Note: the PDK is modified. The flow below ran on IHP SG13G2 with a modified .lib file, in which the cells' delays, pin capacitances and power were randomly rescaled. The results are therefore not those of the original IHP SG13G2. The other PDK files (.lef, .gds, wire RC) are unchanged.

--- src/rtl/ocm_core_port.sv ---
// ==== ocm_core_port : per-core OCM requester, loads/stores and atomic RMW under one grant ====
// ==== rev 1.0 ====
`default_nettype none

module ocm_core_port #(
   parameter int          ADDR_BITS = 12,
   parameter logic [31:0] OCM_BASE  = 32'h0000_8000,
   parameter logic [31:0] OCM_MASK  = 32'hFFFF_C000
) (
   input  logic                 clk,
   input  logic                 rst,
   input  logic                 i_access,
   input  logic [31:0]          i_addr,
   input  logic [31:0]          i_wdata,
   input  logic [3:0]           i_dm_write,
   input  logic [2:0]           i_amo_op,
   output logic                 o_stall,
   output logic                 o_ack,
   output logic [31:0]          o_rdata,
   output logic                 o_req,
   output logic                 o_done,
   input  logic                 i_grant,
   output logic [31:0]          o_data,
   output logic [3:0]           o_dm_write,
   output logic [ADDR_BITS-1:0] o_addr,
   input  logic [31:0]          i_rdata,
   input  logic                 i_valid_data,
   input  logic                 i_valid_write_data
);

   localparam logic [2:0] S_IDLE    = 3'd0;
   localparam logic [2:0] S_XFER    = 3'd1;
   localparam logic [2:0] S_AMO_GAP = 3'd2;
   localparam logic [2:0] S_XFER_W  = 3'd3;
   localparam logic [2:0] S_DONE    = 3'd4;

   localparam logic [2:0] c_AMO_SWAP = 3'd1;
   localparam logic [2:0] c_AMO_ADD  = 3'd2;
   localparam logic [2:0] c_AMO_AND  = 3'd3;
   localparam logic [2:0] c_AMO_OR   = 3'd4;
   localparam logic [2:0] c_AMO_XOR  = 3'd5;

   logic [2:0]           r_state;
   logic [2:0]           w_next;
   logic [2:0]           r_amo_op;
   logic [ADDR_BITS-1:0] r_addr;
   logic [31:0]          r_data;
   logic [3:0]           r_dm_write;
   logic [31:0]          r_rdata;
   logic                 r_ack;
   logic                 w_hit;
   logic                 w_accept;
   logic                 w_is_amo;
   logic [31:0]          w_amo_result;
   logic                 w_unused_grant;

   // Progress is tracked from the OCM valid pulses alone; the grant is informational.
   assign w_unused_grant = i_grant;

   assign w_hit    = i_access & ((i_addr & OCM_MASK) == OCM_BASE);
   assign w_accept = w_hit & (r_state == S_IDLE) & ~r_ack;
   assign w_is_amo = (r_amo_op != 3'd0);

   always_comb begin
      w_amo_result = r_data;
      case (r_amo_op)
         c_AMO_SWAP: w_amo_result = r_data;
         c_AMO_ADD:  w_amo_result = i_rdata + r_data;
         c_AMO_AND:  w_amo_result = i_rdata & r_data;
         c_AMO_OR:   w_amo_result = i_rdata | r_data;
         c_AMO_XOR:  w_amo_result = i_rdata ^ r_data;
         default:    w_amo_result = r_data;
      endcase
   end

   always_ff @(posedge clk or posedge rst) begin
      if (rst) begin
         r_state <= S_IDLE;
      end else begin
         r_state <= w_next;
      end
   end

   always_comb begin
      w_next = r_state;
      case (r_state)
         S_IDLE:    if (w_accept) w_next = S_XFER;
         S_XFER: begin
            if (!w_is_amo && (i_valid_data || i_valid_write_data)) w_next = S_DONE;
            else if (w_is_amo && i_valid_data)                     w_next = S_AMO_GAP;
         end
         S_AMO_GAP: w_next = S_XFER_W;
         S_XFER_W:  if (i_valid_write_data) w_next = S_DONE;
         S_DONE:    w_next = S_IDLE;
         default:   w_next = S_IDLE;
      endcase
   end

   always_comb begin
      o_req   = (r_state != S_IDLE);
      o_done  = (r_state == S_DONE);
      o_stall = w_accept | (r_state != S_IDLE);
   end

   // The AMO keeps o_req high through the gap so the grant is never released mid-RMW.
   always_ff @(posedge clk or posedge rst) begin
      if (rst) begin
         r_amo_op   <= 3'd0;
         r_addr     <= '0;
         r_data     <= 32'd0;
         r_dm_write <= 4'd0;
         r_rdata    <= 32'd0;
         r_ack      <= 1'b0;
      end else begin
         r_ack <= (r_state == S_DONE);
         case (r_state)
            S_IDLE: begin
               if (w_accept) begin
                  r_addr     <= i_addr[ADDR_BITS+1:2];
                  r_data     <= i_wdata;
                  r_amo_op   <= i_amo_op;
                  r_dm_write <= (i_amo_op == 3'd0) ? i_dm_write : 4'd0;
               end
            end
            S_XFER: begin
               if (!w_is_amo) begin
                  if (i_valid_data && (r_dm_write == 4'd0)) r_rdata <= i_rdata;
               end else if (i_valid_data) begin
                  r_rdata    <= i_rdata;
                  r_data     <= w_amo_result;
                  r_dm_write <= 4'hF;
               end
            end
            default: ;
         endcase
      end
   end

   assign o_ack      = r_ack;
   assign o_rdata    = r_rdata;
   assign o_data     = r_data;
   assign o_dm_write = r_dm_write;
   assign o_addr     = r_addr;

endmodule

`default_nettype wire

--- config.mk ---
export PLATFORM = ihp-sg13g2
export DESIGN_NAME = ocm_core_port
export DESIGN_NICKNAME = d
export VERILOG_FILES = /design/src/rtl/ocm_core_port.sv
export SDC_FILE = /design/constraint.sdc
export NUM_CORES = 1
export LEC_CHECK = 0
export BUFFER_PORTS_ARGS = -buffer_cell sg13g2_buf_4
export CAP_MARGIN = 20
export CELL_PAD_IN_SITES_DETAIL_PLACEMENT = 1
export CELL_PAD_IN_SITES_GLOBAL_PLACEMENT = 1
export CORE_UTILIZATION = 42
export DETAILED_ROUTE_END_ITERATION = 12
export GPL_ROUTABILITY_DRIVEN = 0
export LIB_FILES = /design/modified/sg13g2_stdcell_typ_1p20V_25C.lib
export PLACE_DENSITY_LB_ADDON = 0.1
export SLEW_MARGIN = 5
export SYNTH_ARGS = -nofsm -noshare
export SYNTH_HDL_FRONTEND = slang
export SYNTH_SLANG_ARGS = --single-unit
--- constraint.sdc ---
create_clock -name clk -period 3.1 [get_ports clk]
set_input_delay 0.31 -clock clk [delete_from_list [all_inputs] [get_ports clk]]
set_output_delay 0.31 -clock clk [all_outputs]
set_load 0.005 [all_outputs]
--- ihp-sg13g2_excerpts/config.mk ---
# Some lines of ihp-sg13g2/config.mk
# A value set with ?= is a default, which the design's own settings replace.
export DONT_USE_CELLS += \
sg13g2_lgcp_1 \
sg13g2_sighold \
sg13g2_slgcp_1 \
sg13g2_dfrbp_2
export CORE_MARGIN ?= 17.5
export PLACE_DENSITY ?= 0.65
export MIN_ROUTING_LAYER    ?= Metal2
export MAX_ROUTING_LAYER    ?= Metal5
--- ihp-sg13g2_excerpts/tech.lef ---
# Some lines of ihp-sg13g2/lef/sg13g2_tech.lef
LAYER Metal2
  TYPE ROUTING ;
  DIRECTION VERTICAL ;
  PITCH 0.48 ;
  WIDTH 0.20 ;
END Metal2
LAYER Metal3
  TYPE ROUTING ;
  DIRECTION HORIZONTAL ;
  PITCH 0.42 ;
  WIDTH 0.20 ;
END Metal3
LAYER Metal4
  TYPE ROUTING ;
  DIRECTION VERTICAL ;
  PITCH 0.48 ;
  WIDTH 0.20 ;
END Metal4
LAYER Metal5
  TYPE ROUTING ;
  DIRECTION HORIZONTAL ;
  PITCH 0.42 ;
  WIDTH 0.20 ;
END Metal5
# Some lines of ihp-sg13g2/lef/sg13g2_stdcell.lef
SITE CoreSite
  CLASS CORE ;
  SIZE 0.48 BY 3.78 ;
END CoreSite
--- ihp-sg13g2_excerpts/setRC.tcl ---
# Some lines of ihp-sg13g2/setRC.tcl
# Resistance in kohm and capacitance in pF, per um of wire. Final timing uses extracted values instead.
set_layer_rc -layer Metal2 -resistance 2.53519E-03 -capacitance 1.69121E-04
set_layer_rc -layer Metal3 -resistance 1.54329E-03 -capacitance 1.82832E-04
set_layer_rc -layer Metal4 -resistance 6.31424E-04 -capacitance 1.66454E-04
set_layer_rc -layer Metal5 -resistance 6.84051E-04 -capacitance 8.57431E-05
set_wire_rc -signal -resistance 2.07259E-03 -capacitance 1.73072E-04
set_wire_rc -clock -resistance 2.48603E-03 -capacitance 1.44812E-04
--- ihp-sg13g2_excerpts/modified/cells.lib ---
/* Modified .lib (not the original IHP SG13G2 values) */
/* Excerpt of the modified library that the flow read. It holds, for a selection of cell families,
   the type with the most total area after synthesis of run 1. It also covers part of the worst
   setup path after layout of run 1. Delay tables are given for some arcs of that path, cut to the
   rows and columns near its slews and loads. Of an arc's conditions, only those that set its delay
   on the path are kept. The other tables are samples, cut to their first index points. Everything
   else is left out. */
/* /design/modified/sg13g2_stdcell_typ_1p20V_25C.lib (modified) */
library (sg13g2_stdcell_typ_1p20V_25C) {
  delay_model : table_lookup;
  capacitive_load_unit (1,pf);
  leakage_power_unit : "1pW";
  time_unit : "1ns";
  voltage_unit : "1V";
  nom_voltage : 1.2;
  power_lut_template (POWER_7x7ds1) {
    variable_1 : input_transition_time;
    variable_2 : total_output_net_capacitance;
  }
  lu_table_template (TIMING_DELAY_7x7ds1) {
    variable_1 : input_net_transition;
    variable_2 : total_output_net_capacitance;
  }
  power_lut_template (passive_POWER_7x1ds1) {
    variable_1 : input_transition_time;
  }
  cell (sg13g2_a21oi_1) {
    area : 9.072;
    cell_leakage_power : 207.203;
    pin (Y) {
      direction : "output";
      function : "!((A1*A2)+B1)";
    }
    pin (A1) {
      direction : "input";
      capacitance : 0.00217002;
    }
    pin (A2) {
      direction : "input";
      capacitance : 0.00219563;
    }
    pin (B1) {
      direction : "input";
      capacitance : 0.00207237;
    }
  }
  cell (sg13g2_a221oi_1) {
    area : 14.5152;
    pin (Y) {
      direction : "output";
      function : "!((A1*A2)+(B1*B2)+C1)";
      timing () {
        related_pin : "B1";
        timing_sense : negative_unate;
        timing_type : combinational;
        when : "(A1 * !A2 * B2 * !C1)";
        cell_rise (TIMING_DELAY_7x7ds1) {
          index_1 ("0.0186, 0.0966, 0.174");
          index_2 ("0.001, 0.0234, 0.039");
          values ( \
            "0.106888, 0.33178, 0.485841", \
            "0.136758, 0.365064, 0.519794", \
            "0.158576, 0.394147, 0.549266" \
          );
        }
      }
    }
    pin (A1) {
      direction : "input";
      capacitance : 0.00213592;
    }
    pin (A2) {
      direction : "input";
      capacitance : 0.00216178;
    }
    pin (B1) {
      direction : "input";
      capacitance : 0.00210566;
    }
    pin (B2) {
      direction : "input";
      capacitance : 0.00217482;
    }
    pin (C1) {
      direction : "input";
      capacitance : 0.00205625;
    }
  }
  cell (sg13g2_and2_1) {
    area : 9.072;
    cell_leakage_power : 169.26;
    pin (X) {
      direction : "output";
      function : "(A*B)";
      timing () {
        related_pin : "A";
        timing_sense : positive_unate;
        timing_type : combinational;
        cell_rise (TIMING_DELAY_7x7ds1) {
          index_1 ("0.0186, 0.0966");
          index_2 ("0.001, 0.0234");
          values ( \
            "0.0629826, 0.128328", \
            "0.0935628, 0.159833" \
          );
        }
      }
    }
    pin (A) {
      direction : "input";
      capacitance : 0.0020849;
    }
    pin (B) {
      direction : "input";
      capacitance : 0.00207962;
    }
  }
  cell (sg13g2_buf_1) {
    area : 7.2576;
    cell_leakage_power : 113.627;
    pin (X) {
      direction : "output";
      function : "A";
      timing () {
        related_pin : "A";
        timing_sense : positive_unate;
        timing_type : combinational;
        cell_rise (TIMING_DELAY_7x7ds1) {
          index_1 ("0.0966, 0.174, 0.3294");
          index_2 ("0.001, 0.0234, 0.039");
          values ( \
            "0.0688687, 0.123859, 0.160086", \
            "0.086144, 0.141747, 0.177905", \
            "0.110314, 0.168244, 0.204334" \
          );
        }
      }
    }
    pin (A) {
      direction : "input";
      capacitance : 0.00219549;
    }
  }
  cell (sg13g2_dfrbpq_1) {
    area : 48.9888;
    cell_leakage_power : 617.724;
    pin (Q) {
      direction : "output";
      function : "IQ";
      timing () {
        related_pin : "CLK";
        timing_sense : non_unate;
        timing_type : rising_edge;
        cell_fall (TIMING_DELAY_7x7ds1) {
          index_1 ("0.0186, 0.0966");
          index_2 ("0.001, 0.0234");
          values ( \
            "0.123428, 0.167294", \
            "0.153515, 0.197482" \
          );
        }
      }
    }
    pin (CLK) {
      direction : "input";
      capacitance : 0.00246502;
      internal_power () {
        rise_power (passive_POWER_7x1ds1) {
          index_1 ("0.0186, 0.0966");
          values ( \
            "0.00673855, 0.0065029" \
          );
        }
      }
    }
    pin (D) {
      direction : "input";
      capacitance : 0.00126346;
    }
    pin (RESET_B) {
      direction : "input";
      capacitance : 0.00452713;
    }
    ff (IQ,IQN) {
      clear : "RESET_B'";
      clocked_on : "CLK";
      next_state : "D";
    }
  }
  cell (sg13g2_inv_1) {
    area : 5.4432;
    cell_leakage_power : 85.0543;
    pin (Y) {
      direction : "output";
      function : "!(A)";
      timing () {
        related_pin : "A";
        timing_sense : negative_unate;
        timing_type : combinational;
        cell_rise (TIMING_DELAY_7x7ds1) {
          index_1 ("0.0186, 0.0966");
          index_2 ("0.001, 0.0234, 0.039");
          values ( \
            "0.0168631, 0.0696155, 0.105072", \
            "0.0326634, 0.104451, 0.14132" \
          );
        }
      }
    }
    pin (A) {
      direction : "input";
      capacitance : 0.00255203;
    }
  }
  cell (sg13g2_mux2_1) {
    area : 18.144;
    cell_leakage_power : 251.266;
    pin (X) {
      direction : "output";
      function : "(!S*A0)+(S*A1)";
      timing () {
        related_pin : "A0";
        timing_sense : positive_unate;
        timing_type : combinational;
        cell_rise (TIMING_DELAY_7x7ds1) {
          index_1 ("0.0186, 0.0966");
          index_2 ("0.001, 0.0234, 0.039");
          values ( \
            "0.106535, 0.201764, 0.261622", \
            "0.154424, 0.250102, 0.31009" \
          );
        }
      }
      internal_power () {
        related_pin : "S";
        rise_power (POWER_7x7ds1) {
          index_1 ("0.0186, 0.0966");
          index_2 ("0.001, 0.0234");
          values ( \
            "0.00635374, 0.00662016", \
            "0.0062898, 0.00654271" \
          );
        }
      }
    }
    pin (A0) {
      direction : "input";
      capacitance : 0.00244688;
    }
    pin (A1) {
      direction : "input";
      capacitance : 0.00253846;
    }
    pin (S) {
      direction : "input";
      capacitance : 0.00444427;
    }
  }
  cell (sg13g2_nand2_1) {
    area : 7.2576;
    cell_leakage_power : 108.057;
    pin (Y) {
      direction : "output";
      function : "!(A*B)";
    }
    pin (A) {
      direction : "input";
      capacitance : 0.00190471;
    }
    pin (B) {
      direction : "input";
      capacitance : 0.00196556;
    }
  }
  cell (sg13g2_nand2b_1) {
    area : 9.072;
    pin (Y) {
      direction : "output";
      function : "!(!A_N*B)";
      timing () {
        related_pin : "A_N";
        timing_sense : positive_unate;
        timing_type : combinational;
        cell_fall (TIMING_DELAY_7x7ds1) {
          index_1 ("0.0186, 0.0966, 0.174");
          index_2 ("0.001, 0.0234, 0.039");
          values ( \
            "0.0457347, 0.115841, 0.162618", \
            "0.0692464, 0.139786, 0.186676", \
            "0.0838332, 0.154589, 0.201481" \
          );
        }
      }
    }
    pin (A_N) {
      direction : "input";
      capacitance : 0.00147984;
    }
    pin (B) {
      direction : "input";
      capacitance : 0.00199674;
    }
  }
  cell (sg13g2_nor2_1) {
    area : 7.2576;
    cell_leakage_power : 106.971;
    pin (Y) {
      direction : "output";
      function : "!(A+B)";
    }
    pin (A) {
      direction : "input";
      capacitance : 0.00294946;
    }
    pin (B) {
      direction : "input";
      capacitance : 0.00283149;
    }
  }
  cell (sg13g2_nor3_2) {
    area : 16.3296;
    pin (Y) {
      direction : "output";
      function : "!(A+B+C)";
      timing () {
        related_pin : "A";
        timing_sense : negative_unate;
        timing_type : combinational;
        cell_rise (TIMING_DELAY_7x7ds1) {
          index_1 ("0.0966, 0.174");
          index_2 ("0.001, 0.0468, 0.078");
          values ( \
            "0.105328, 0.335077, 0.488049", \
            "0.12185, 0.359205, 0.512222" \
          );
        }
      }
    }
    pin (A) {
      direction : "input";
      capacitance : 0.0055869;
    }
    pin (B) {
      direction : "input";
      capacitance : 0.00557925;
    }
    pin (C) {
      direction : "input";
      capacitance : 0.00540469;
    }
  }
  cell (sg13g2_o21ai_1) {
    area : 9.072;
    cell_leakage_power : 248.214;
    pin (Y) {
      direction : "output";
      function : "!((A1+A2)*B1)";
      timing () {
        related_pin : "A2";
        timing_sense : negative_unate;
        timing_type : combinational;
        cell_rise (TIMING_DELAY_7x7ds1) {
          index_1 ("0.0186, 0.0966");
          index_2 ("0.001, 0.0234");
          values ( \
            "0.0584838, 0.216364", \
            "0.0878974, 0.251992" \
          );
        }
      }
      internal_power () {
        related_pin : "B1";
        rise_power (POWER_7x7ds1) {
          index_1 ("0.0186, 0.0966, 0.174");
          index_2 ("0.001, 0.0234, 0.039");
          values ( \
            "0.000897593, 0.00116979, 0.00116575", \
            "0.000816306, 0.00104469, 0.00106534", \
            "0.000894894, 0.000968022, 0.00104029" \
          );
        }
      }
    }
    pin (A1) {
      direction : "input";
      capacitance : 0.00337155;
    }
    pin (A2) {
      direction : "input";
      capacitance : 0.0033406;
    }
    pin (B1) {
      direction : "input";
      capacitance : 0.00320963;
    }
  }
  cell (sg13g2_or2_1) {
    area : 9.072;
    cell_leakage_power : 256.216;
    pin (X) {
      direction : "output";
      function : "(A+B)";
      timing () {
        related_pin : "A";
        timing_sense : positive_unate;
        timing_type : combinational;
        cell_rise (TIMING_DELAY_7x7ds1) {
          index_1 ("0.0186, 0.0966, 0.174");
          index_2 ("0.001, 0.0234");
          values ( \
            "0.0479117, 0.10399", \
            "0.0795008, 0.136024", \
            "0.0998725, 0.157134" \
          );
        }
      }
    }
    pin (A) {
      direction : "input";
      capacitance : 0.00239469;
    }
    pin (B) {
      direction : "input";
      capacitance : 0.00222821;
    }
  }
  cell (sg13g2_xnor2_1) {
    area : 14.5152;
    cell_leakage_power : 405.115;
    pin (Y) {
      direction : "output";
      function : "!(A^B)";
      timing () {
        related_pin : "B";
        timing_sense : non_unate;
        timing_type : combinational;
        cell_rise (TIMING_DELAY_7x7ds1) {
          index_1 ("0.0186, 0.0966");
          index_2 ("0.001, 0.0234, 0.039");
          values ( \
            "0.0414832, 0.158585, 0.237805", \
            "0.0663864, 0.190276, 0.269752" \
          );
        }
      }
    }
    pin (A) {
      direction : "input";
      capacitance : 0.00455365;
    }
    pin (B) {
      direction : "input";
      capacitance : 0.00412153;
    }
  }
}
# results with the modified .lib
* Word level (Yosys, flattened, before mapping)
Cells that the tools add are included.
Cells by class: add/sub/neg operators 1, equal/unequal tests 16, muxes and demuxes 18, bitwise gates (word level) 8, reduce and logical (&&, ||, !) cells 17
Operators by type and width (number):
- 32-bit 2-to-1 mux | 6
- 32-bit case mux with 4 select lines | 1
- 32-bit case mux with 2 select lines | 1
- 32-bit adder | 1
- 32-bit AND | 1
- 32-bit bitwise OR | 1
- 32-bit bitwise XOR | 1
- 18-bit by 2-bit equality test with 1-bit output (second input constant) | 1
- 4-bit 2-to-1 mux | 4
- 3-bit by 2-bit equality test with 1-bit output (second input constant) | 4
- 3-bit 2-to-1 mux | 4
- 3-bit case mux with 4 select lines | 1
- 2-bit != test (second input constant) | 5
- 3-bit equality test (second input constant) | 3
- 4-bit case mux with 2 select lines | 1
- 3-bit zero test | 2
- 3-bit AND reduction | 2
- 3-bit nonzero test | 2
- 5-bit by 1-bit != test with 1-bit output (second input constant) | 1
- 5-bit AND reduction | 1
- 4-bit zero test | 1
- 4-bit AND reduction | 1
- 2-bit nonzero test | 2
- 1-bit AND | 3
- 8 further kinds | 10
Word-level totals: register bits 87, bits of input ports 109, output and inout bits 84, logic and storage cells 67

* Logic depth before layout (Yosys ltp)
Gate-level depths: netlist of run 1.
depth in word-level cells 6, mapped depth 17

* Worst setup path after synthesis of run 1
Ideal clock, no wire load.
kind input to register, start point input i_rdata[3], end point register r_data[29], in the netlist o_data[29], setup time 0.102 ns, arrival time 2.207 ns, path slack 0.791 ns, stages on the path 15, cell sequence buf_4 > nor2_1 > o21ai_1 > a221oi_1 > buf_2 > o21ai_1 > nor4_2 > o21ai_1 > a221oi_1 > nor4_1 > nor3_2 > mux2_1 > a21oi_2 > a21oi_2 > o21ai_1
On the way: longest elaborated chain between the ends 5
RTL lines:
- from (decl) | line 26 | input logic [31:0] i_rdata,
- 32-bit adder | line 68 | c_AMO_ADD: w_amo_result = i_rdata + r_data;
- 32-bit case mux with 4 select lines | line 66 | case (r_amo_op)
- 32-bit 2-to-1 mux | line 128 | end else if (i_valid_data) begin
- 32-bit 2-to-1 mux | line 126 | if (!w_is_amo) begin
- 32-bit case mux with 2 select lines | line 116 | case (r_state)
- to (signal assigned) | line 120 | r_data <= i_wdata;
- to (signal assigned) | line 130 | r_data <= w_amo_result;
- to (decl) | line 47 | logic [31:0] r_data;
No other way between the ends. The select of a mux whose other input is x is not followed. A chain may end at the register's enable or synchronous reset.

* Worst setup path after layout of run 1
start point register r_data[1], in the netlist o_data[1], end point register r_data[31], in the netlist o_data[31]
On the way: longest elaborated chain between the ends 5
RTL lines (line):
- 32-bit adder | 68
- 32-bit case mux with 4 select lines | 66
- 32-bit 2-to-1 mux | 128
- 32-bit 2-to-1 mux | 126
- 32-bit case mux with 2 select lines | 116
No other way between the ends. The select of a mux whose other input is x is not followed.

* The excerpt's cells in the synthesized netlist of run 1
Instances and area:
- dfrbpq_1 | number 87, area 4262.0 um^2
- o21ai_1 | number 151, area 1369.9 um^2
- mux2_1 | number 48, area 870.9 um^2
- nand2_1 | number 100, area 725.8 um^2
- a21oi_1 | number 79, area 716.7 um^2
- buf_1 | number 80, area 580.6 um^2
- a221oi_1 | number 34, area 493.5 um^2
- xnor2_1 | number 31, area 450.0 um^2
- nor2_1 | number 60, area 435.5 um^2
- inv_1 | number 24, area 130.6 um^2
- and2_1 | number 10, area 90.7 um^2
- nand2b_1 | number 7, area 63.5 um^2
- or2_1 | number 7, area 63.5 um^2
- nor3_2 | number 2, area 32.7 um^2
- types not in the excerpt (19) | number 127, area 1447.5 um^2
- all cells | number 847, area 11733.3 um^2

* Worst setup path after layout of run 1, arc by arc
Loads are pin plus wire capacitance. Wire resistance can move a delay away from a plain table lookup.
Launch: kind register to register, launch clock arrival 0.2373 ns
Arc by arc:
- dfrbpq_1 | timing arc CLK to Q, transitions rise to fall, input wire delay 0.0000 ns, slew at the input 0.0229 ns, load capacitance 0.0220 pF, cell delay 0.1661 ns, output arrival 0.4034 ns
- a22oi_1 | timing arc A2 to Y, transitions fall to rise, input wire delay 0.0002 ns, slew at the input 0.0601 ns, load capacitance 0.0121 pF, cell delay 0.1601 ns, output arrival 0.5637 ns
- nor2_2 | timing arc B to Y, transitions rise to fall, input wire delay 0.0002 ns, slew at the input 0.1545 ns, load capacitance 0.0249 pF, cell delay 0.1208 ns, output arrival 0.6847 ns
- a221oi_1 | timing arc B1 to Y, transitions fall to rise, input wire delay 0.0004 ns, slew at the input 0.0802 ns, load capacitance 0.0042 pF, cell delay 0.1632 ns, output arrival 0.8483 ns
- buf_1 | timing arc A to X, transitions rise to rise, input wire delay 0.0000 ns, slew at the input 0.1361 ns, load capacitance 0.0364 pF, cell delay 0.1623 ns, output arrival 1.0107 ns
- o21ai_1 | timing arc A1 to Y, transitions rise to fall, input wire delay 0.0015 ns, slew at the input 0.1280 ns, load capacitance 0.0147 pF, cell delay 0.1463 ns, output arrival 1.1585 ns
- nor4_2 | timing arc C to Y, transitions fall to rise, input wire delay 0.0002 ns, slew at the input 0.1101 ns, load capacitance 0.0105 pF, cell delay 0.1951 ns, output arrival 1.3538 ns
- o21ai_1 | timing arc A1 to Y, transitions rise to fall, input wire delay 0.0001 ns, slew at the input 0.1677 ns, load capacitance 0.0204 pF, cell delay 0.1882 ns, output arrival 1.5421 ns
- a221oi_1 | timing arc A1 to Y, transitions fall to rise, input wire delay 0.0004 ns, slew at the input 0.1480 ns, load capacitance 0.0179 pF, cell delay 0.3387 ns, output arrival 1.8812 ns
- nor4_1 | timing arc A to Y, transitions rise to fall, input wire delay 0.0002 ns, slew at the input 0.3139 ns, load capacitance 0.0080 pF, cell delay 0.1625 ns, output arrival 2.0438 ns
- nor3_2 | timing arc A to Y, transitions fall to rise, input wire delay 0.0001 ns, slew at the input 0.1089 ns, load capacitance 0.0213 pF, cell delay 0.2099 ns, output arrival 2.2537 ns
- buf_1 | timing arc A to X, transitions rise to rise, input wire delay 0.0006 ns, slew at the input 0.1854 ns, load capacitance 0.0223 pF, cell delay 0.1409 ns, output arrival 2.3952 ns
- a21oi_1 | timing arc B1 to Y, transitions rise to fall, input wire delay 0.0002 ns, slew at the input 0.0827 ns, load capacitance 0.0028 pF, cell delay 0.0516 ns, output arrival 2.4470 ns
- nand2b_1 | timing arc A_N to Y, transitions fall to fall, input wire delay 0.0000 ns, slew at the input 0.0522 ns, load capacitance 0.0128 pF, cell delay 0.0929 ns, output arrival 2.5399 ns
- xnor2_1 | timing arc B to Y, transitions fall to rise, input wire delay 0.0002 ns, slew at the input 0.0641 ns, load capacitance 0.0051 pF, cell delay 0.0784 ns, output arrival 2.6184 ns
- a21oi_1 | timing arc A1 to Y, transitions rise to fall, input wire delay 0.0000 ns, slew at the input 0.0677 ns, load capacitance 0.0057 pF, cell delay 0.0888 ns, output arrival 2.7073 ns
- o21ai_1 | timing arc A2 to Y, transitions fall to rise, input wire delay 0.0001 ns, slew at the input 0.0710 ns, load capacitance 0.0024 pF, cell delay 0.0882 ns, output arrival 2.7956 ns
End of the path: arrival time 2.7956 ns, required time 3.2394 ns, path slack 0.4438 ns

# results with the modified .lib
==> key figures, run 1 <==
Finish
  – Footprint of the multi-input gates: 6580 µm²
  – P&R area growth vs syn: 29.0%
  – Final-layout fill cell count: 1,855
  – Share of cells above drive strength 1: 20.3%
  – Antenna cells: 0
  – Fin cells: 1,054
  – Nets: 1,156
  – Register area: 4260 µm²

Run status
  – Status: finished, violations left
  – Failing checks: fanout limit

Logic synthesis
  – Yosys cell types: 33
  – Largest family of logic cells by synthesized area: compound AO/OA/AOI/OAI gates
  – Synth warn: 1
  – Cell area after synthesis: 11,700 µm²
  – Flops & latches, synth: 87
  – Post-synthesis compound-gate area fraction: 24.4%
  – Post-synth top area share: 36.3%
  – Syn_nets: 956
  – Mux contribution to synthesized area: 7.42%
  – Syn Area/Cell: 13.9 µm²
  – Simple-gate portion of the synthesized area: 18.5%
  – Yosys top cell by area: dfrbpq_1
  – Sequential area share after synthesis: 36.3%
  – Synth top area cells: dfrbpq_1 (36%), o21ai_1 (12%), mux2_1 (7.4%)
  – XOR/XNOR Fraction of Synth Area: 5.69%
  – Cell count after synthesis: 847
  – Most used DFF post-synth: dfrbpq_1

Power
  – PwrDens: 280 nW/µm²
  – LEAKAGE: 859 nW
  – VDD IR max: 4010 µV

Clock network
  – Postcts setup bufs: 0
  – Gates resized, CTS repair: 0
  – Hold_buf cts: 0
  – Clock slew at reported path FFs: 0.02 ns
  – Worst-Skew Late Latency: 0.25 ns
  – Clk root buf: buf_8
  – Max clock buf depth: 2
  – CTS H-tree depth: 4
  – Sink Count: 87
  – CTS tree: done
  – Num CTS Buffers: 17

STA
  – Setup TNS: 0 ns
  – Max Slew Vio Count: 0
  – Final setup vio count: 0
  – WHS: 0.214 ns
  – Least-Margin Pin Slew: 0.532 ns
  – Max frequency: 376 MHz
  – Hold Vio Cnt, Final: 0
  – Slew HR: 78.8%
  – RSZ-0062 raised after global routing: false
  – Final min period: 2.66 ns
  – Max-fanout violation count: 1
  – Period utilisation layout: 85.7%
  – Setup Skew: 0.0165 ns

Critical path
  – Startpoint types: register
  – Critical path type: reg2reg
  – Capture point of the worst reg-to-reg path: o_data[31]
  – Critical path capture point type: register
  – Reg2Reg Depth: 16
  – R2R Setup Slk: 0.44 ns
  – Critical Path Fanout Max: 7
  – CP arrival: 2.80 ns
  – Critical Path RT: 3.24 ns
  – Reg-to-Reg Start: o_data[1]

Global route
  – Remaining Overflow, GRT: 0
  – Number of global-route vias before repair: 7,143
  – Largest net degree at the start of global routing: 17
  – Initial antenna violation count: 0
  – Total track usage: 10.8%
  – First-pass GRT wire length: 51,500 µm

Drt
  – Antenna-violating nets left: 0
  – Vias per Instance: 6.46
  – WL Metal2: 17,500 µm
  – DR DRC count: 0
  – Final WL: 33,200 µm
  – Wire length on Metal3: 14,600 µm
  – Drt pass-1 iters: 7
  – Wire per inst: 31.5 µm
  – Starting DRT DRC Count: 437
  – DR WL Metal4: 1020 µm
  – Vias: 6,809

Hold path
  – Critical hold path startpoint: i_amo_op[2]
  – WHS Path Cells: 3
  – WHS Endpoint: r_amo_op[2]
  – Hold Path Class: in2reg

Placed design
  – Port Buf Inserts: 189
  – HPWL after detailed placement: 27,200 µm
  – Cells after DPL: 1,028

Floorplan
  – IO Pins: 193
  – Tap Count: 0
  – Die Ht: 202 µm
  – Die X: 202 µm
  – Die area: 40,900 µm²
  – Floorplan row count: 43
  – Initial Util: 43.3%
  – CORE AREA: 27,100 µm²

Run
  – Max_cap viols: 0
[cell families (layout without fill, tap and decap cells)]
family	after synthesis	in the layout
AOI/OAI and AO/OA	288	288
xor gates and xnor gates	46	46
buffers and inverters	118	325
DFF	87	87
muxes	48	48
and+or+nand+nor	260	260
[worst max path at each step]
stage,endpoint,from,slack [ns],cells past startpoint
after CTS,o_data[29],o_data[0],0.47,14
after detailed placement,o_data[31],i_rdata[1],0.34,17
final,o_data[31],o_data[1],0.44,16
after global routing,o_data[29],o_data[0],0.23,14
after global placement,o_data[31],i_rdata[1],0.46,17
after floorplan,o_data[29],i_rdata[3],0.79,15
[power breakdown]
part | total [mW] | switching (mW) | internal [mW]
registers | 1.54 | 0.242 | 1.30
logic | 1.93 | 1.18 | 0.745
clock network | 0.769 | 0.364 | 0.405
total | 4.24 | 1.79 | 2.45
[layer usage]
layer	vias to the layer above	global-route usage, %	share of wire, %
Metal2	3196	27.4	53
Metal1	3446	-	-
Metal4	0	0.216	3.1
Metal3	167	16.8	44
Metal5	-	0	0
[per-stage QoR]
stage | power [mW] | utilization, % | area [µm²] | setup WS (ns)
after global placement | 3.34 | 53.0 | 14300 | 0.458
after CTS | 4.27 | 55.9 | 15100 | 0.472
after global routing | 4.60 | 55.9 | 15100 | 0.231
final | 4.24 | 55.9 | 15100 | 0.444
after floorplan | 2.63 | - | 11700 | 0.791
after detailed placement | 3.47 | 53.0 | 14300 | 0.341
[sequential cells by signal (all words and copies together), names as in the netlist]
signal / flops
o_addr: 12
r_amo_op: 3
o_data: 32
o_dm_write: 4
o_ack: 1
o_rdata: 32
r_state: 3
[Yosys cell counts (all sizes together), types with 7 or more instances]
| cell type | n |
|---|---|
| a21oi | 81 |
| nor4 | 15 |
| a221oi | 34 |
| or2 | 7 |
| nor2b | 9 |
| dfrbpq | 87 |
| xor2 | 15 |
| nor3 | 25 |
| nand3 | 11 |
| inv | 24 |
| and2 | 10 |
| nand2b | 7 |
| nor2 | 61 |
| a21o | 11 |
| mux2 | 48 |
| xnor2 | 31 |
| buf | 94 |
| nand2 | 101 |
| a22oi | 11 |
| o21ai | 151 |
[placed cells by master (no fill, tap or decap)]
master    count
buf_4       189
o21ai_1     151
nand2_1     100
dfrbpq_1     87
buf_1        85
a21oi_1      79
nor2_1       60
mux2_1       48
a221oi_1     34
inv_1        33
xnor2_1      31
nor3_1       23
buf_16       16
xor2_1       15
nor4_1       14
nand3_1      11
a22oi_1      11
a21o_1       11
and2_1       10
nor2b_1       9
or2_1         7
nand2b_1      7
and3_1        5
nand4_1       3
nand3b_1      3
nor3_2        2
or4_1         2
a21oi_2       2
nor2_2        1
nor4_2        1
nand2_2       1
or3_1         1
buf_8         1
buf_2         1
[worst max-delay path: stages, from the launching register on]
cell,delay (ns)
dfrbpq_1,0.17
a22oi_1,0.16
nor2_2,0.12
a221oi_1,0.16
buf_1,0.16
o21ai_1,0.15
nor4_2,0.20
o21ai_1,0.19
a221oi_1,0.34
nor4_1,0.16
nor3_2,0.21
buf_1,0.14
a21oi_1,0.05
nand2b_1,0.09
xnor2_1,0.08
a21oi_1,0.09
o21ai_1,0.09
[cell type report]
type | count | share of cell area [%]
inverters | 24 | 0.863
flip-flops and latches | 87 | 28.1
clock inverters | 9 | 0.324
clock buffers | 17 | 4.95
multi-input cells | 642 | 43.5
repair buffers | 275 | 22.3
Note: power is estimated with default switching activity, not from simulation.
==> inputs of run 2 (changes only) <==
clock period = 3.05 ns   (was 3.1 ns; I/O delays follow)
# results with the modified .lib
==> run 2 against run 1 <==
Compared with the run above:
- the flow still finishes with violations (fanout limit)
- hold slack worse by 0.0088 ns
- global-route usage down 0.073 points
- utilization about the same
- sequential share of layout area about the same
- power up 1.6%
- non-clock buffer count up 2
- worst setup slack worse by 0.17 ns
- clock power about the same
- register-to-register slack worse by 0.17 ns
- sequential cell count unchanged
- sequential power about the same
- combinational power up 2%
==> key figures, run 2 (synthesized netlist as in run 1, its figures left out) <==
Global route
  – First-pass GRT wire length: 51,400 µm (-0.13%)
  – Remaining Overflow, GRT: 0 (unchanged)
  – Number of global-route vias before repair: 7,176 (+0.46%)
  – Metal2 Resource Use GR: 27.7% (+0.25 points)
  – Gr busiest metal: Metal2
  – Largest net degree at the start of global routing: 17 (unchanged)
  – Initial antenna violation count: 0 (unchanged)
  – Metal4 track demand over resource: 0.0649% (-0.15 points)
  – Metal3 Usage GRT: 16.5% (-0.33 points)
  – Total track usage: 10.7% (-0.073 points)

Finish
  – Final-layout fill cell count: 1,870 (+0.81%)
  – P&R area growth vs syn: 29.1% (about the same)
  – Footprint of the multi-input gates: 6580 µm² (unchanged)
  – Share of cells above drive strength 1: 20.2% (-0.13 points)
  – Most frequent cells in the layout: buf_4 (189), o21ai_1 (151), nand2_1 (100)
  – Final Cell Area: 15,200 µm² (about the same)
  – Fin cells: 1,056 (+0.19%)
  – Nets: 1,158 (+0.17%)
  – Register area: 4260 µm² (unchanged)
  – Antenna cells: 0 (unchanged)
  – Commonest non-fill, non-tap cell in the layout: buf_4

Clock network
  – Clock slew at reported path FFs: 0.02 ns (about the same)
  – Gates resized, CTS repair: 0 (unchanged)
  – Max clock buf depth: 2 (unchanged)
  – Sink Count: 87 (unchanged)
  – Hold_buf cts: 0 (unchanged)
  – CTS tree: done
  – Clk root buf: buf_8
  – Worst-Skew Late Latency: 0.24 ns (about the same)
  – Postcts setup bufs: 0 (unchanged)
  – CTS H-tree depth: 4 (unchanged)
  – Num CTS Buffers: 17 (unchanged)

Critical path
  – Critical Path RT: 3.18 ns (-0.06 ns)
  – Critical Path Fanout Max: 7 (unchanged)
  – Critical path capture point type: register
  – Critical path's slowest cell: a221oi_1
  – CP max stage delay: 0.31 ns (-0.03 ns)
  – CP top delay family: compound AO/OA/AOI/OAI gates
  – Critical path type: reg2reg
  – Most frequent CP cell: a221oi_1
  – CP arrival: 2.90 ns (+0.10 ns)
  – Critical path buffer and inverter count: 2 (unchanged)
  – Critical-path cell list: a22oi_1 -> nor2_2 -> a221oi_1 -> buf_1 -> o21ai_1 -> nor3_1 -> a221oi_1 -> a221oi_1 -> nor4_1 -> nor3_2 -> buf_1 -> a21oi_1 -> nand2b_1 -> xnor2_1 -> a21oi_1 -> o21ai_1
  – Startpoint types: register

Run status
  – Status: finished, violations left
  – Failing checks: fanout limit

STA
  – Max frequency: 360 MHz (-4.3%)
  – Max-fanout violation count: 1 (unchanged)
  – Setup Skew: 0.00285 ns (-0.0136 ns)
  – Max Slew Vio Count: 0 (unchanged)
  – RSZ-0062 raised after global routing: false
  – Slew HR: 85.0% (+6.2 points)
  – Final min period: 2.77 ns (+0.119 ns)
  – Least-Margin Pin Slew: 0.377 ns (-0.155 ns)
  – WHS: 0.205 ns (-0.00881 ns)
  – Final setup vio count: 0 (unchanged)
  – Hold Vio Cnt, Final: 0 (unchanged)
  – Period utilisation layout: 91.0% (+5.3 points)
  – Setup TNS: 0 ns (unchanged)

Power
  – PwrDens: 284 nW/µm² (+1.5%)
  – LEAKAGE: 857 nW (-0.33%)
  – Flop pwr share: 36.5% (+0.2 points)
  – Psw: 1.82 mW (+1.6%)
  – Clk pwr share: 17.8% (-0.3 points)
  – Switch share: 42.2% (about the same)
  – Comb power frac: 45.7% (+0.2 points)
  – VDD IR max: 8280 µV (+110%)
  – Int Pwr: 2.49 mW (+1.6%)

Hold path
  – Hold Path Class: in2reg

Floorplan
  – Die area: 40,900 µm² (unchanged)
  – IO Pins: 193 (unchanged)
  – Tap Count: 0 (unchanged)
  – Die X: 202 µm (unchanged)
  – Floorplan row count: 43 (unchanged)
  – CORE AREA: 27,100 µm² (unchanged)
  – Initial Util: 43.3% (unchanged)
  – Die Ht: 202 µm (unchanged)

Drt
  – Final WL: 33,200 µm (about the same)
  – DR DRC count: 0 (unchanged)
  – Drt pass-1 iters: 7 (unchanged)
  – Vias: 6,833 (+0.35%)
  – Wire per inst: 31.5 µm (-0.14%)
  – Antenna-violating nets left: 0 (unchanged)
  – Vias per Instance: 6.47 (+0.16%)
  – Starting DRT DRC Count: 471 (+7.8%)

Placed design
  – Cells after DPL: 1,030 (+0.19%)
  – Post-DP Area: 14,400 µm² (about the same)
  – HPWL after detailed placement: 27,300 µm (+0.58%)
  – Port Buf Inserts: 189 (unchanged)

Run
  – Max_cap viols: 0 (unchanged)
run 2: power by group through the flow:
| stage | Combinational, mW | Sequential, mW | Clock [mW] |
|---|---|---|---|
| finish | 1.97 | 1.57 | 0.768 |
| global route | 2.22 | 1.62 | 0.830 |
| CTS | 1.98 | 1.57 | 0.788 |
| detailed placement | 1.96 | 1.58 | 0 |
| global placement | 1.85 | 1.55 | 0 |
| floorplan | 1.20 | 1.47 | 0 |
run 2: path summary, 6_finish.rpt:
kind | startpoint | endpoint | slack [ns] | cells after the start
worst max-delay path | o_data[0] | o_data[31] | 0.28 | 16
worst min-delay path | i_amo_op[2] | r_amo_op[2] | 0.21 | 3
worst max register to register | o_data[0] | o_data[31] | 0.28 | 16
worst min register to register | o_data[25] | o_data[25] | 0.23 | 2
max in group asynchronous | rst | o_addr[4] | 2.14 | 5
min in group asynchronous | rst | o_addr[6] | 0.31 | 2
run 2: worst reg2reg max path, stage delays in order (launching register included):
cell,delay (ns)
dfrbpq_1,0.17
a22oi_1,0.17
nor2_2,0.13
a221oi_1,0.29
buf_1,0.16
o21ai_1,0.14
nor3_1,0.24
a221oi_1,0.19
a221oi_1,0.31
nor4_1,0.14
nor3_2,0.18
buf_1,0.14
a21oi_1,0.06
nand2b_1,0.10
xnor2_1,0.07
a21oi_1,0.08
o21ai_1,0.10
run 2: layout make-up:
| class | count | share of cell area, % |
|---|---|---|
| Multi-Input combinational cell | 642 | 43.4 |
| Timing Repair Buffer | 277 | 22.3 |
| Clock buffer | 17 | 4.94 |
| Sequential cell | 87 | 28.1 |
| Clock inverter | 9 | 0.323 |
| Inverter | 24 | 0.862 |
run 2: per-stage QoR:
stage | util (%) | setup slack, ns | power [mW]
2_1_floorplan | - | 0.746 | 2.67
3_3_place_gp | 53.0 | 0.303 | 3.40
3_5_place_dp | 53.0 | 0.162 | 3.54
4_1_cts | 56.0 | 0.311 | 4.34
5_1_grt | 56.0 | 0.00267 | 4.67
6_report | 56.0 | 0.275 | 4.31
run 2: routing by layer:
layer / wire (µm) / vias to the layer above
Metal3: 14500 / 144
Metal2: 17900 / 3242
Metal4: 809 / 0
Metal5: 0 / -
Metal1: - / 3447
==> inputs of run 3 (changes only) <==
CORE_MARGIN = 20   (was not set)
# results with the modified .lib
==> run 3 against run 2 <==
Compared with the run above:
- sequential power about the same
- non-clock buffer count unchanged
- via count is 0.48% lower
- fmax down 1.7%
- sequential share of layout area about the same
- cell count unchanged
- wire length increased by 1.3%
- power hardly changed
- hold slack gained 0.0039 ns
- utilization hardly changed
- critical endpoint unchanged
- clock skew rose by 0.0042 ns
- clock power up 0.9%
- the flow still finishes with violations (fanout limit)
==> key figures, run 3 (synthesized netlist as in run 1, its figures left out) <==
Floorplan
  – Die X: 207 µm (+2.5%)
  – Initial Util: 43.3% (unchanged)
  – Die Ht: 207 µm (+2.5%)
  – Floorplan row count: 43 (unchanged)
  – CORE AREA: 27,100 µm² (unchanged)
  – Tap Count: 0 (unchanged)
  – Die area: 42,900 µm² (+5.0%)
  – IO Pins: 193 (unchanged)

STA
  – Final setup vio count: 0 (unchanged)
  – Final min period: 2.82 ns (+0.0471 ns)
  – Slew HR: 76.5% (-8.5 points)
  – RSZ-0062 raised after global routing: false
  – Max frequency: 354 MHz (-1.7%)
  – Max Slew Vio Count: 0 (unchanged)
  – Least-Margin Pin Slew: 0.589 ns (+0.212 ns)
  – Hold Vio Cnt, Final: 0 (unchanged)
  – Period utilisation layout: 92.5% (+1.5 points)
  – Setup Skew: 0.00705 ns (+0.00420 ns)
  – Max-fanout violation count: 1 (unchanged)
  – Setup TNS: 0 ns (unchanged)

Drt
  – Vias per Instance: 6.44 (-0.48%)
  – Starting DRT DRC Count: 511 (+8.5%)
  – Vias: 6,800 (-0.48%)
  – Final WL: 33,700 µm (+1.3%)
  – Antenna-violating nets left: 0 (unchanged)
  – Drt pass-1 iters: 5 (-2)
  – Wire per inst: 31.9 µm (+1.3%)
  – Wire length on Metal3: 14,700 µm (+0.91%)
  – WL Metal2: 18,200 µm (+1.5%)
  – DR WL Metal4: 827 µm (+2.2%)
  – DR DRC count: 0 (unchanged)

Global route
  – Total track usage: 10.4% (-0.31 points)
  – First-pass GRT wire length: 50,900 µm (-0.91%)
  – Remaining Overflow, GRT: 0 (unchanged)
  – Initial antenna violation count: 0 (unchanged)
  – Number of global-route vias before repair: 7,051 (-1.7%)
  – Largest net degree at the start of global routing: 17 (unchanged)

Finish
  – Most frequent cells in the layout: buf_4 (189), o21ai_1 (151), nand2_1 (100)
  – Register area: 4260 µm² (unchanged)
  – Share of cells above drive strength 1: 20.5% (+0.28 points)
  – Final-layout fill cell count: 1,867 (-0.16%)
  – Nets: 1,158 (unchanged)
  – Footprint of the multi-input gates: 6580 µm² (unchanged)
  – P&R area growth vs syn: 29.2% (about the same)
  – Commonest non-fill, non-tap cell in the layout: buf_4
  – Antenna cells: 0 (unchanged)

Power
  – LEAKAGE: 851 nW (-0.71%)
  – Power, Total: 4.30 mW (about the same)
  – VDD IR max: 6920 µV (-16%)
  – PwrDens: 284 nW/µm² (about the same)

Critical path
  – Critical Path RT: 3.18 ns (about the same)
  – Startpoint types: register
  – Critical path type: reg2reg
  – Critical path's slowest cell: a221oi_1
  – CP arrival: 2.95 ns (+0.05 ns)
  – Critical Path Fanout Max: 7 (unchanged)
  – CP max stage delay: 0.29 ns (-0.02 ns)
  – Critical path capture point type: register
  – Critical-path cell list: buf_1 -> a22oi_1 -> nor2_2 -> a221oi_1 -> buf_1 -> o21ai_1 -> nor3_1 -> a221oi_1 -> a221oi_1 -> nor4_1 -> nor3_2 -> buf_1 -> a21oi_1 -> nand2b_1 -> xnor2_1 -> a21oi_1 -> o21ai_1

Clock network
  – Num CTS Buffers: 17 (unchanged)
  – Sink Count: 87 (unchanged)
  – CTS tree: done
  – Gates resized, CTS repair: 0 (unchanged)
  – Worst-Skew Late Latency: 0.24 ns (about the same)
  – CTS H-tree depth: 4 (unchanged)
  – Max clock buf depth: 2 (unchanged)
  – Hold_buf cts: 0 (unchanged)
  – Clock slew at reported path FFs: 0.02 ns (about the same)
  – Clk root buf: buf_8

Hold path
  – Hold Path Class: in2reg

Placed design
  – Port Buf Inserts: 189 (unchanged)
  – HPWL after detailed placement: 27,700 µm (+1.4%)

Run status
  – Failing checks: fanout limit
  – Status: finished, violations left

Run
  – Max_cap viols: 0 (unchanged)
-- run 3: cell types whose count changed in the layout (fill, tap and decap cells not counted) --
cell,delta
buf_1,-3
buf_2,+3
-- run 3: repair_timing --
item / CTS / global route
endpoints found under the hold margin: 0 / 0
endpoints found under the setup margin: 0 / 3
setup buffers: 0 / 1
-- run 3: layout make-up --
cell class,count,area share (%)
Multi-Input combinational cell,642,43.4
Sequential cell,87,28.1
Timing Repair Buffer,277,22.3
Clock buffer,17,4.94
Inverter,24,0.862
Clock inverter,9,0.323
-- run 3: worst paths after layout --
path / from / to / slack [ns] / cells past startpoint
setup / recovery: o_data[1] / o_data[31] / 0.23 / 17
hold / removal: i_amo_op[1] / r_amo_op[1] / 0.21 / 3
setup reg to reg: o_data[1] / o_data[31] / 0.23 / 17
hold reg to reg: o_dm_write[1] / o_dm_write[1] / 0.24 / 2
max in group asynchronous: rst / o_rdata[23] / 1.94 / 6
min in group asynchronous: rst / o_addr[5] / 0.26 / 2
-- run 3: worst max-delay path: cells and delay by family (launching register included) --
kind,cells,cell delay [ns]
AOI/OAI and AO/OA,8,1.31
and+or+nand+nor,5,0.76
buffers and inverters,3,0.39
DFF,1,0.16
xor gates and xnor gates,1,0.07
-- run 3: report_power, final --
part	internal, mW	switching, mW	total [mW]
clock network	0.411	0.364	0.775
logic	0.759	1.21	1.97
registers	1.32	0.241	1.56
total	2.49	1.81	4.30
-- run 3: per-stage QoR --
stage	util [%]	std cells	hold WS (ns)	instance area [µm²]	setup WS, ns
floorplan	-	847	0.203	11700	0.746
finish	56.0	1056	0.209	15200	0.228
global placement	53.0	1029	0.219	14400	0.302
global route	56.0	1056	0.200	15200	0.000830
detailed placement	53.0	1029	0.237	14400	0.185
CTS	56.0	1055	0.200	15200	0.222
-- run 3: per-layer routing --
layer	global-route usage [%]	vias up	part of all wire, %
Metal3	15.9	156	44
Metal2	27.0	3196	54
Metal5	0	-	0.033
Metal1	-	3446	-
Metal4	0.0523	2	2.5
